==> config.mk <==
export PLATFORM = ihp-sg13g2
export DESIGN_NAME = dmux1t8_32_buf
export DESIGN_NICKNAME = d
export VERILOG_FILES = /design/src/rtl/dmux1t8_32_buf.sv
export SDC_FILE = /design/constraint.sdc
export NUM_CORES = 1
export LEC_CHECK = 0
export BUFFER_PORTS_ARGS = -buffer_cell sg13g2_buf_2
export CAP_MARGIN = 10
export CORE_UTILIZATION = 35
export CTS_BUF_LIST = sg13g2_buf_4
export DETAILED_ROUTE_END_ITERATION = 16
export PLACE_DENSITY = 0.59
export SYNTH_ARGS = -nofsm -noshare
export SYNTH_HDL_FRONTEND = slang
export SYNTH_SLANG_ARGS = --single-unit
==> constraint.sdc <==
create_clock -name clk -period 2.6 [get_ports clk]
set_clock_uncertainty 0.2 [all_clocks]
set_input_delay 0.13 -clock clk [delete_from_list [all_inputs] [get_ports clk]]
set_output_delay 0.13 -clock clk [all_outputs]
set_load 0.01 [all_outputs]
==> src/rtl/dmux1t8_32_buf.sv <==
// Buffered 1-to-8 demultiplexer for WIDTH-bit words.
// Each channel owns a data register and a valid flag; a word written into a
// channel is held until that channel's consumer acknowledges it. The target
// channel is either the explicit select or an internal round-robin pointer.
module dmux1t8_32_buf #(
    parameter int WIDTH = 32
) (
    input  logic             clk,
    input  logic             rst_n,
    input  logic [WIDTH-1:0] I,
    input  logic [2:0]       s,
    input  logic             auto,
    input  logic             in_valid,
    output logic             in_ready,
    output logic [WIDTH-1:0] o0,
    output logic [WIDTH-1:0] o1,
    output logic [WIDTH-1:0] o2,
    output logic [WIDTH-1:0] o3,
    output logic [WIDTH-1:0] o4,
    output logic [WIDTH-1:0] o5,
    output logic [WIDTH-1:0] o6,
    output logic [WIDTH-1:0] o7,
    output logic [7:0]       o_valid,
    input  logic [7:0]       o_ack,
    output logic [2:0]       ptr,
    output logic [3:0]       count,
    output logic             full
);

    logic [WIDTH-1:0] data_q [8];
    logic [WIDTH-1:0] data_d [8];
    logic [7:0]       o_valid_q, o_valid_d;
    logic [2:0]       ptr_q, ptr_d;
    logic [3:0]       count_q, count_d;
    logic             full_q, full_d;
    logic [2:0]       tgt;
    logic             accept;

    // Target select, ready and next-state computation. A slot being drained
    // this cycle is reported ready so a refill lands with no bubble.
    always_comb begin
        tgt       = auto ? ptr_q : s;
        in_ready  = ~o_valid_q[tgt] | o_ack[tgt];
        accept    = in_valid & in_ready;

        data_d    = data_q;
        o_valid_d = o_valid_q & ~o_ack;
        ptr_d     = ptr_q;
        if (accept) begin
            data_d[tgt]    = I;
            o_valid_d[tgt] = 1'b1;
            if (auto) begin
                ptr_d = ptr_q + 3'd1;
            end
        end

        count_d = 4'd0;
        for (int i = 0; i < 8; i++) begin
            count_d = count_d + 4'(o_valid_d[i]);
        end
        full_d = &o_valid_d;
    end

    // State registers; reset discards every buffered word.
    always_ff @(posedge clk or negedge rst_n) begin
        if (!rst_n) begin
            for (int i = 0; i < 8; i++) begin
                data_q[i] <= '0;
            end
            o_valid_q <= 8'h00;
            ptr_q     <= 3'd0;
            count_q   <= 4'd0;
            full_q    <= 1'b0;
        end else begin
            for (int i = 0; i < 8; i++) begin
                data_q[i] <= data_d[i];
            end
            o_valid_q <= o_valid_d;
            ptr_q     <= ptr_d;
            count_q   <= count_d;
            full_q    <= full_d;
        end
    end

    assign o0      = data_q[0];
    assign o1      = data_q[1];
    assign o2      = data_q[2];
    assign o3      = data_q[3];
    assign o4      = data_q[4];
    assign o5      = data_q[5];
    assign o6      = data_q[6];
    assign o7      = data_q[7];
    assign o_valid = o_valid_q;
    assign ptr     = ptr_q;
    assign count   = count_q;
    assign full    = full_q;

endmodule
==> ihp-sg13g2_excerpts/config.mk <==
# Excerpt of ihp-sg13g2/config.mk
# The design's config.mk overrides what is set with ?=.
export DONT_USE_CELLS += \
sg13g2_lgcp_1 \
sg13g2_sighold \
sg13g2_slgcp_1 \
sg13g2_dfrbp_2
export CORE_MARGIN ?= 17.5
export PLACE_DENSITY ?= 0.65
export MIN_ROUTING_LAYER    ?= Metal2
export MAX_ROUTING_LAYER    ?= Metal5
==> ihp-sg13g2_excerpts/tech.lef <==
# Excerpt of ihp-sg13g2/lef/sg13g2_tech.lef
LAYER Metal2
  TYPE ROUTING ;
  DIRECTION VERTICAL ;
  PITCH 0.48 ;
  WIDTH 0.20 ;
END Metal2
LAYER Metal3
  TYPE ROUTING ;
  DIRECTION HORIZONTAL ;
  PITCH 0.42 ;
  WIDTH 0.20 ;
END Metal3
LAYER Metal4
  TYPE ROUTING ;
  DIRECTION VERTICAL ;
  PITCH 0.48 ;
  WIDTH 0.20 ;
END Metal4
LAYER Metal5
  TYPE ROUTING ;
  DIRECTION HORIZONTAL ;
  PITCH 0.42 ;
  WIDTH 0.20 ;
END Metal5
# Excerpt of ihp-sg13g2/lef/sg13g2_stdcell.lef
SITE CoreSite
  CLASS CORE ;
  SIZE 0.48 BY 3.78 ;
END CoreSite
==> ihp-sg13g2_excerpts/setRC.tcl <==
# Excerpt of ihp-sg13g2/setRC.tcl
# Resistance in kohm and capacitance in pF, per um of wire. Final timing uses extracted values instead.
set_layer_rc -layer Metal2 -resistance 2.53519E-03 -capacitance 1.69121E-04
set_layer_rc -layer Metal3 -resistance 1.54329E-03 -capacitance 1.82832E-04
set_layer_rc -layer Metal4 -resistance 6.31424E-04 -capacitance 1.66454E-04
set_layer_rc -layer Metal5 -resistance 6.84051E-04 -capacitance 8.57431E-05
set_wire_rc -signal -resistance 2.07259E-03 -capacitance 1.73072E-04
set_wire_rc -clock -resistance 2.48603E-03 -capacitance 1.44812E-04
==> ihp-sg13g2_excerpts/cells.lib <==
/* Parts of the Liberty data used for synthesis and timing (excerpt, values as in the source).
   Cells: for some kinds of gate, the type with the most instances after synthesis of the first run.
   Some cells of the worst setup path after layout of the first run are included. Delay tables are
   given for some arcs of that path, cut to the rows and columns near its slews and loads. Of an
   arc's conditions, only those that set its delay on the path are kept. Further tables are
   examples, with their first few index points only. Other cells, attributes and tables are omitted.
   */
/* ihp-sg13g2/lib/sg13g2_stdcell_typ_1p20V_25C.lib */
library (sg13g2_stdcell_typ_1p20V_25C) {
  delay_model : table_lookup;
  capacitive_load_unit (1,pf);
  leakage_power_unit : "1pW";
  time_unit : "1ns";
  voltage_unit : "1V";
  nom_temperature : 25;
  nom_voltage : 1.2;
  operating_conditions (sg13g2_stdcell_typ_1p20V_25C) {
    process : 1;
    temperature : 25;
    voltage : 1.2;
  }
  lu_table_template (TIMING_DELAY_7x7ds1) {
    variable_1 : input_net_transition;
    variable_2 : total_output_net_capacitance;
  }
  power_lut_template (passive_POWER_7x1ds1) {
    variable_1 : input_transition_time;
  }
  cell (sg13g2_a22oi_1) {
    area : 10.8486;
    pin (Y) {
      direction : "output";
      function : "!((A1*A2)+(B1*B2))";
      max_capacitance : 0.3;
      timing () {
        related_pin : "B2";
        timing_sense : negative_unate;
        timing_type : combinational;
        when : "(A1 * !A2)";
        cell_rise (TIMING_DELAY_7x7ds1) {
          index_1 ("0.0186, 0.0966");
          index_2 ("0.001, 0.0234");
          values ( \
            "0.0488768, 0.181292", \
            "0.0767183, 0.216653" \
          );
        }
      }
    }
    pin (A1) {
      direction : "input";
      capacitance : 0.00310361;
    }
    pin (A2) {
      direction : "input";
      capacitance : 0.00309569;
    }
    pin (B1) {
      direction : "input";
      capacitance : 0.00303787;
    }
    pin (B2) {
      direction : "input";
      capacitance : 0.00301539;
    }
  }
  cell (sg13g2_and2_2) {
    area : 10.8864;
    pin (X) {
      direction : "output";
      function : "(A*B)";
      max_capacitance : 0.6;
      timing () {
        related_pin : "A";
        timing_sense : positive_unate;
        timing_type : combinational;
        cell_rise (TIMING_DELAY_7x7ds1) {
          index_1 ("0.174, 0.3294, 0.6408");
          index_2 ("0.001, 0.0468, 0.078");
          values ( \
            "0.144467, 0.225039, 0.269157", \
            "0.182449, 0.26686, 0.310517", \
            "0.23521, 0.328383, 0.37218" \
          );
        }
      }
    }
    pin (A) {
      direction : "input";
      capacitance : 0.00253864;
    }
    pin (B) {
      direction : "input";
      capacitance : 0.00255322;
    }
  }
  cell (sg13g2_buf_1) {
    area : 7.2576;
    cell_leakage_power : 110.317;
    pin (X) {
      direction : "output";
      function : "A";
      max_capacitance : 0.3;
    }
    pin (A) {
      direction : "input";
      capacitance : 0.00226339;
    }
  }
  cell (sg13g2_dfrbpq_1) {
    area : 48.9888;
    cell_leakage_power : 510.516;
    pin (Q) {
      direction : "output";
      function : "IQ";
      max_capacitance : 0.3;
    }
    pin (CLK) {
      direction : "input";
      capacitance : 0.00276968;
      internal_power () {
        rise_power (passive_POWER_7x1ds1) {
          index_1 ("0.0186, 0.0966, 0.174");
          values ( \
            "0.0110468, 0.0106605, 0.0106869" \
          );
        }
      }
    }
    pin (D) {
      direction : "input";
      capacitance : 0.00141962;
    }
    pin (RESET_B) {
      direction : "input";
      capacitance : 0.00508666;
    }
    ff (IQ,IQN) {
      clear : "RESET_B'";
      clocked_on : "CLK";
      next_state : "D";
    }
  }
  cell (sg13g2_dlygate4sd3_1) {
    area : 16.3296;
    pin (X) {
      direction : "output";
      function : "A";
      max_capacitance : 0.3;
      timing () {
        related_pin : "A";
        timing_sense : positive_unate;
        timing_type : combinational;
        cell_rise (TIMING_DELAY_7x7ds1) {
          index_1 ("0.0186, 0.0966");
          index_2 ("0.001, 0.0234, 0.039");
          values ( \
            "0.345051, 0.422955, 0.467798", \
            "0.385669, 0.463611, 0.508373" \
          );
        }
      }
    }
    pin (A) {
      direction : "input";
      capacitance : 0.00150175;
    }
  }
  cell (sg13g2_mux2_1) {
    area : 18.144;
    cell_leakage_power : 246.339;
    pin (X) {
      direction : "output";
      function : "(!S*A0)+(S*A1)";
      max_capacitance : 0.3;
      timing () {
        related_pin : "S";
        timing_sense : negative_unate;
        timing_type : combinational;
        when : "(A0 * !A1)";
        cell_fall (TIMING_DELAY_7x7ds1) {
          index_1 ("0.0966, 0.174");
          index_2 ("0.001, 0.0234");
          values ( \
            "0.171992, 0.237997", \
            "0.193266, 0.259153" \
          );
        }
      }
    }
    pin (A0) {
      direction : "input";
      capacitance : 0.00278055;
    }
    pin (A1) {
      direction : "input";
      capacitance : 0.00288461;
    }
    pin (S) {
      direction : "input";
      capacitance : 0.00505031;
    }
  }
  cell (sg13g2_nor2_1) {
    area : 7.2576;
    pin (Y) {
      direction : "output";
      function : "!(A+B)";
      max_capacitance : 0.3;
      timing () {
        related_pin : "B";
        timing_sense : negative_unate;
        timing_type : combinational;
        cell_fall (TIMING_DELAY_7x7ds1) {
          index_1 ("0.0186, 0.0966, 0.174");
          index_2 ("0.001, 0.0234, 0.039");
          values ( \
            "0.0219387, 0.0737406, 0.108211", \
            "0.0431965, 0.119781, 0.157191", \
            "0.0545436, 0.154157, 0.198188" \
          );
        }
      }
    }
    pin (A) {
      direction : "input";
      capacitance : 0.00304068;
    }
    pin (B) {
      direction : "input";
      capacitance : 0.00291906;
    }
  }
  cell (sg13g2_o21ai_1) {
    area : 9.072;
    cell_leakage_power : 126.64;
    pin (Y) {
      direction : "output";
      function : "!((A1+A2)*B1)";
      max_capacitance : 0.3;
    }
    pin (A1) {
      direction : "input";
      capacitance : 0.00337155;
    }
    pin (A2) {
      direction : "input";
      capacitance : 0.0033406;
    }
    pin (B1) {
      direction : "input";
      capacitance : 0.00320963;
    }
  }
}
The excerpt's cells in the synthesized netlist of the first run

Instances and area:

| cell type                     | count | area of all instances (um2) |
|---|---|---|
| dfrbpq_1                      | 271   | 13,276.0 |
| mux2_1                        | 260   | 4,717.4 |
| buf_1                         | 60    | 435.5 |
| o21ai_1                       | 11    | 99.8 |
| nor2_1                        | 11    | 79.8 |
| a22oi_1                       | 4     | 43.4 |
| and2_2                        | 2     | 21.8 |
| types not in the excerpt (29) | 102   | 1,172.1 |
| total                         | 721   | 19,845.8 |

Cell delays on the worst setup path of the routed design of the first run

With extracted wires. A load is pins plus wire; the timer also models wire resistance, so a delay can differ from the table's value at that load.

Path type: input to register
Input arrival: 0.1300 ns

Arcs:

| cell type     | arc      | edges        | input wire delay (ns) | input slew (ns) | load capacitance (pF) | cell delay (ns) |
|---|---|---|---|---|---|---|
| dlygate4sd3_1 | A -> X   | rise -> rise | 0.0000                | 0.0000          | 0.0035                | 0.3442 |
| buf_2         | A -> X   | rise -> rise | 0.0000                | 0.0364          | 0.0270                | 0.1043 |
| buf_1         | A -> X   | rise -> rise | 0.0004                | 0.0645          | 0.0306                | 0.1552 |
| mux2_2        | S -> X   | rise -> fall | 0.0003                | 0.1305          | 0.0246                | 0.2431 |
| nor2b_1       | B_N -> Y | fall -> fall | 0.0003                | 0.0691          | 0.0054                | 0.0914 |
| a22oi_1       | B2 -> Y  | fall -> rise | 0.0001                | 0.0431          | 0.0198                | 0.1708 |
| and2_2        | A -> X   | rise -> rise | 0.0002                | 0.1978          | 0.0194                | 0.1828 |
| nor2_1        | B -> Y   | rise -> fall | 0.0001                | 0.0604          | 0.0033                | 0.0400 |
| nor3_1        | C -> Y   | fall -> rise | 0.0000                | 0.0256          | 0.0194                | 0.2219 |
| buf_1         | A -> X   | rise -> rise | 0.0004                | 0.2716          | 0.0500                | 0.2641 |
| buf_2         | A -> X   | rise -> rise | 0.0006                | 0.2089          | 0.0789                | 0.2414 |
| mux2_1        | S -> X   | rise -> fall | 0.0051                | 0.1668          | 0.0023                | 0.1950 |

Arrival: 2.3918 ns
Required time: 2.6685 ns
Path slack: 0.2767 ns

==> results of run 1 <==
==> power by group through the flow <==
stage	registers, W	clock network [W]	logic (W)
3_3_place_gp	0.00933	0	0.00404
4_1_cts	0.00926	0.00192	0.00413
5_1_grt	0.00940	0.00210	0.00438
6_report	0.00922	0.00189	0.00406
3_5_place_dp	0.00929	0	0.00409
2_1_floorplan	0.00942	0	0.00161
==> per-layer routing <==
metal	global-route usage [%]	share of wire, %	vias to the layer above
Metal3	13.90	48	36
Metal2	18.16	51	3373
Metal5	0	0	-
Metal4	0.04029	0.44	0
Metal1	-	-	3662
==> registers in the layout, summed over array words and instances (netlist names), 4 cells and up <==
register  cells
o2           32
o4           32
o0           32
o1           32
o3           32
o6           32
o5           32
o7           32
o_valid       8
count         4
==> cells in the mapped netlist, types with 4 or more instances <==
cell      count  area [µm²]
dfrbpq_1    271       13280
mux2_1      260        4717
buf_1        60       435.5
nor2_1       11       79.83
o21ai_1      11       99.79
nand2_1      10       72.58
nor2b_1      10       90.72
buf_2         8       72.58
inv_1         8       43.55
a21oi_1       6       54.43
xnor2_1       6       87.09
and3_1        5       63.50
nand3_1       5       45.36
a221oi_1      4       58.06
a22oi_1       4       43.39
nand2b_1      4       36.29
nor3_1        4       36.29
==> per-stage QoR <==
step / setup WS (ns) / util (%) / hold WS (ns) / cells
after floorplan: 0.5451 / - / 0.02701 / 721
after global placement: 0.2720 / 41.13 / 0.1073 / 1062
after detailed placement: 0.2088 / 41.13 / 0.1085 / 1062
after CTS: 0.2647 / 44.30 / 0.008091 / 1196
after global routing: 0.1297 / 44.30 / 0.03830 / 1196
final: 0.2767 / 44.30 / 0.04397 / 1196
==> path summary, 6_finish.rpt <==
kind	startpoint	end	depth (start not counted)
worst max-delay path	auto	o3[12]	12
worst min-delay path	s[0]	o_valid[0]	4
worst max register to register	ptr[2]	o3[12]	9
worst min register to register	o6[16]	o6[16]	1
max in group asynchronous	rst_n	o3[12]	6
min in group asynchronous	rst_n	o_valid[2]	2
==> worst max-delay path: cells and delay by family <==
| kind | cells | cell delay, ns |
|---|---|---|
| multiplexers | 2 | 0.44 |
| AND/OR/NAND/NOR | 4 | 0.53 |
| buffers and inverters | 5 | 1.10 |
| AO/OA/AOI/OAI | 1 | 0.17 |
==> placed cells by master, fill, tap and decap left out, drive strengths merged <==
cell type	Yosys	routed
a21o	3	3
a21oi	8	8
a221oi	4	4
a22oi	4	4
and2	5	5
and3	6	6
and4	1	1
buf	73	471
dfrbpq	271	271
dlygate4sd3	0	45
inv	8	40
mux2	261	261
mux4	2	2
nand2	10	10
nand2b	5	5
nand3	5	5
nand3b	2	2
nand4	1	1
nor2	11	11
nor2b	12	12
nor3	4	4
nor4	2	2
o21ai	11	11
or3	1	1
or4	2	2
xnor2	6	6
xor2	3	3
==> final cells by class <==
type	count	area, µm²
sequential	271	13280
inverter	8	43.55
multi-input combinational	369	5919
fill	3144	31020
timing repair buffer	459	4398
clock inverter	32	203.2
clock buffer	57	827.4
==> cell families after synthesis <==
group / share of synthesized area (%)
muxes: 24.26
DFF: 66.90
AOI/OAI and AO/OA: 1.627
and+or+nand+nor: 3.282
buffers and inverters: 3.282
xor gates and xnor gates: 0.6583
==> impl_results.md, run 1 <==
* FF-to-FF setup slack at 0.33 ns
* Area grow syn2layout at 24.29%
* Initial detailed-routing violation count at 241
* Worst path cell trace: dlygate4sd3_1, buf_2, buf_1, mux2_2, nor2b_1, a22oi_1, and2_2, nor2_1, nor3_1, buf_1, buf_2, mux2_1
* Status: finished clean
* Core footprint at 55680 µm²
* Max Fclk at between 400 and 500 MHz
* Switching share of power at 23.88%
* Max_cap viols at 0
* I/O pin count at 320
* DIE HEIGHT at 273.1 µm
* Via/cell ratio at 5.912
* Die Wd at 273.1 µm
* Post-synthesis sequential area ratio at between 60% and 70%
* Slew Viols, Final at 0
* Unrepaired setup endpoints after global routing: false
* Total Die Area at 74600 µm²
* Tot GR Track Use at around 7.9%
* Final worst path period share at 89.36%
* Root buf cell: buf_4
* First-pass GRT wire length at between 60000 and 70000 µm
* Max-Slew Margin vs Limit at 69.63%
* Power per standard cell area at roughly 610 nW/µm²
* TAP cells at 0
* Reg power frac at approximately 61%
* Max-fanout violation count at 0
* Vias in the first global route at 7995
* Min-delay worst type: input port to flip-flop
* Fin. Hold Viols at 0
* Longest Clk Path Bufs at 3
* Crit path max-delay cell type: dlygate4sd3_1
* Element type at the critical path start: input port
* Layout Nets at roughly 1200
* CTS tree: done
* Routed Antenna Nets at 0
* Post-synth net total at approximately 770
* Row cnt at 62
* Cell internal pwr at 0.01154 W
* Worst EP required at 2.67 ns
* WL per Instance at between 30 and 40 µm
* Starting Density at between 30 and 40%
* Worst-margin pin slew at 0.7614 ns
* Critical path type: input port to flip-flop
* Metal3 Wirelength at 22540 µm
* Worst setup EP type: flip-flop
* CP peak stage delay at 0.34 ns
* Largest net degree at the start of global routing at 9
* Net Switching at 0.003623 W
* Netlist Area Pre-Place at 19850 µm²
* Minimum clock period at between 2 and 2.5 ns
* CP arrival at 2.39 ns
* Yosys cell types at 36
* Most common flop cell mapped by yosys: dfrbpq_1
* Initial antenna violation count at 0
* Detail Placement HPWL at 35520 µm
* Yosys warning total at 1
* # port buffers at 319
* Clk pwr share at between 10% and 20%
* Maximum VDD drop at 6.577 mV
* Clk sinks at roughly 270
* CTS Buf Count at 56
* Leakage power at 2123 nW
* Router iterations before antenna repair at 4
* Post-Synthesis Cells at 721
* Syn Area/Cell at 27.53 µm²
* H-Tree Depth at 3
* Placed cell area at 22900 µm²
* Remaining global-route overflow at 0
* Ratio of cells with drive above 1 in the final layout at about a third
* Drt drc at 0
* Post-CTS sizing at 0
* RD Place Congestion at 0.5687
* Worst-path maximum fanout at 8
* Post-CTS Setup Inserts at 0
* Post-route cell area at roughly 25000 µm²
* Metal2 WL at 24030 µm
* Final setup violation count at 0
* Routed WL at 46780 µm
* DR vias at 7071
* Total power at 0.01517 W
* Hold_buf cts at 45
* Clock-pin slew on the worst setup and hold paths at 0.05 ns
* Skew-Pair Late Insertion Delay at 0.39 ns
* Metal4 Wirelength at 208 µm
* Final TNS setup at 0 ns
* Number of diodes at 0
* Register bit total from synthesis at 271
* Comb pwr share at 26.7%
(Power assumes the default switching activity.)
==> run 2: changes to the inputs <==
RECOVER_POWER = 50   (was not set)
==> run 2 against run 1 <==
Sequential power is essentially flat. Via count grew 0.24%. First-iteration DRC count grew 8.3%. Routed wire length shrank 0.56%. Critical path depth is the same. Final cell count is the same. Utilization shrank 0.92 points. Largest cell class unchanged.
==> impl_results.md, run 2 (synthesis gave the netlist of run 1 again) <==
* Status: finished clean
* Ratio of cells with drive above 1 in the final layout at 11.54%
* RD Place Congestion at approximately 0.57
* Max-fanout violation count at 0
* Routed WL at 46520 µm
* WL per Instance at ~39 µm
* Slew Viols, Final at 0
* Most frequent cells in the layout: buf_1 (353), dfrbpq_1 (271), mux2_1 (260)
* Worst setup EP type: flip-flop
* Final core occ at 43.38%
* Metal2 WL at 23750 µm
* Flip-flop and latch area at 13280 µm²
* H-Tree Depth at 3
* Worst-path maximum fanout at 8
* Post-CTS Setup Inserts at 0
* Final worst path period share at 89.36%
* Metal4 Wirelength at approximately 250 µm
* Worst-margin pin slew at 0.7495 ns
* Metal3 Wirelength at approximately 23000 µm
* Critical path type: input port to flip-flop
* Maximum VDD drop at roughly 4.9 mV
* Router iterations before antenna repair at 4
* CP arrival at 2.40 ns
* Initial detailed-routing violation count at 261
* # port buffers at approximately 320
* Largest net degree at the start of global routing at 9
* Power per standard cell area at 610.2 nW/µm²
* Most common cell after layout, fill and taps aside: buf_1
* Minimum clock period at 2.323 ns
* Clk sinks at 271
* Hold_buf cts at 45
* Post-CTS sizing at 0
* Fin. Hold Viols at 0
* Initial antenna violation count at 0
* First-pass GRT wire length at 66540 µm
* Longest Clk Path Bufs at 3
* Skew-Pair Late Insertion Delay at roughly 0.40 ns
* Die Wd at between 200 and 300 µm
* Row cnt at 62
* Remaining global-route overflow at 0
* Placed insts at 1062
* Max_cap viols at 0
* Tot GR Track Use at 7.938%
* Final worst slack at between 0.2 and 0.3 ns
* Unrepaired setup endpoints after global routing: false
* Max-Slew Margin vs Limit at 70.11%
* Routed Antenna Nets at 0
* Layout Nets at ~1200
* Core footprint at approximately 56000 µm²
* Clock-pin slew on the worst setup and hold paths at 0.05 ns
* TAP cells at 0
* Final setup violation count at 0
* DR vias at around 7100
* I/O pin count at 320
* Element type at the critical path start: input port
* CTS tree: done
* Vias in the first global route at 7995
* Drt drc at 0
* Min-delay worst type: input port to flip-flop
* Max Fclk at 430.4 MHz
* Worst EP required at 2.67 ns
* Setup WS pre-CTS at 0.2088 ns
* Area occupied by multi-input gates at 5919 µm²
* Area grow syn2layout at 21.70%
* Final TNS setup at 0 ns
* Leakage power at 2124 nW
* Number of diodes at 0
* CTS Buf Count at 56
* Via/cell ratio at 5.926
* Total Die Area at 74600 µm²
* Fillers at 3259
* Starting Density at 35.64%
* Finished Layout Cells at 1196
* DIE HEIGHT at about 270 µm
* Root buf cell: buf_4
* Detail Placement HPWL at 35520 µm
-- run 2: cell types whose count changed in the layout (fill, tap and decap cells not counted) --
cell / delta
buf_1: +275
buf_2: -274
buf_8: -1
-- run 2: worst paths after layout --
| path | slack (ns) | cells after the start | start | to |
|---|---|---|---|---|
| max in group asynchronous | 0.89 | 6 | rst_n | o3[12] |
| setup / recovery | 0.28 | 12 | auto | o3[17] |
| setup reg to reg | 0.33 | 9 | ptr[2] | o3[17] |
| min in group asynchronous | 0.35 | 2 | rst_n | o_valid[2] |
| hold / removal | 0.05 | 4 | s[0] | o_valid[0] |
| hold reg to reg | 0.12 | 1 | o0[6] | o0[6] |
-- run 2: metal layers --
layer / vias to the layer above / global-route usage [%] / share of wire, %
Metal5: - / 0 / 0
Metal4: 0 / 0.04029 / 0.54
Metal3: 51 / 13.90 / 48
Metal2: 3374 / 18.16 / 51
Metal1: 3663 / - / -
-- run 2: where the power goes --
part / switching [W] / internal, W
Clock: 0.00104 / 0.000856
Combinational: 0.00175 / 0.00190
Sequential: 0.000802 / 0.00839
-- run 2: stage by stage --
step | hold slack [ns] | cell area [µm²] | total power (W)
2_1_floorplan | 0.02701 | 19850 | 0.01104
3_3_place_gp | 0.1073 | 22900 | 0.01337
3_5_place_dp | 0.1085 | 22900 | 0.01339
4_1_cts | 0.008091 | 24670 | 0.01530
5_1_grt | 0.03830 | 24150 | 0.01546
6_report | 0.04660 | 24150 | 0.01474
-- run 2: worst max-delay path, stage by stage --
cell and delay, ns:
dlygate4sd3_1 0.34, buf_2 0.11, buf_1 0.16, mux2_2 0.24, nor2b_1 0.09, a22oi_1 0.17
and2_2 0.18, nor2_1 0.04, nor3_1 0.22, buf_1 0.26, buf_2 0.24, mux2_1 0.20
-- run 2: layout make-up --
cell class / instances / share of cell area (%)
Sequential cell: 271 / 54.97
Multi-Input combinational cell: 369 / 24.50
Timing Repair Buffer: 459 / 16.08
Clock buffer: 57 / 3.425
Clock inverter: 32 / 0.8413
Inverter: 8 / 0.1803
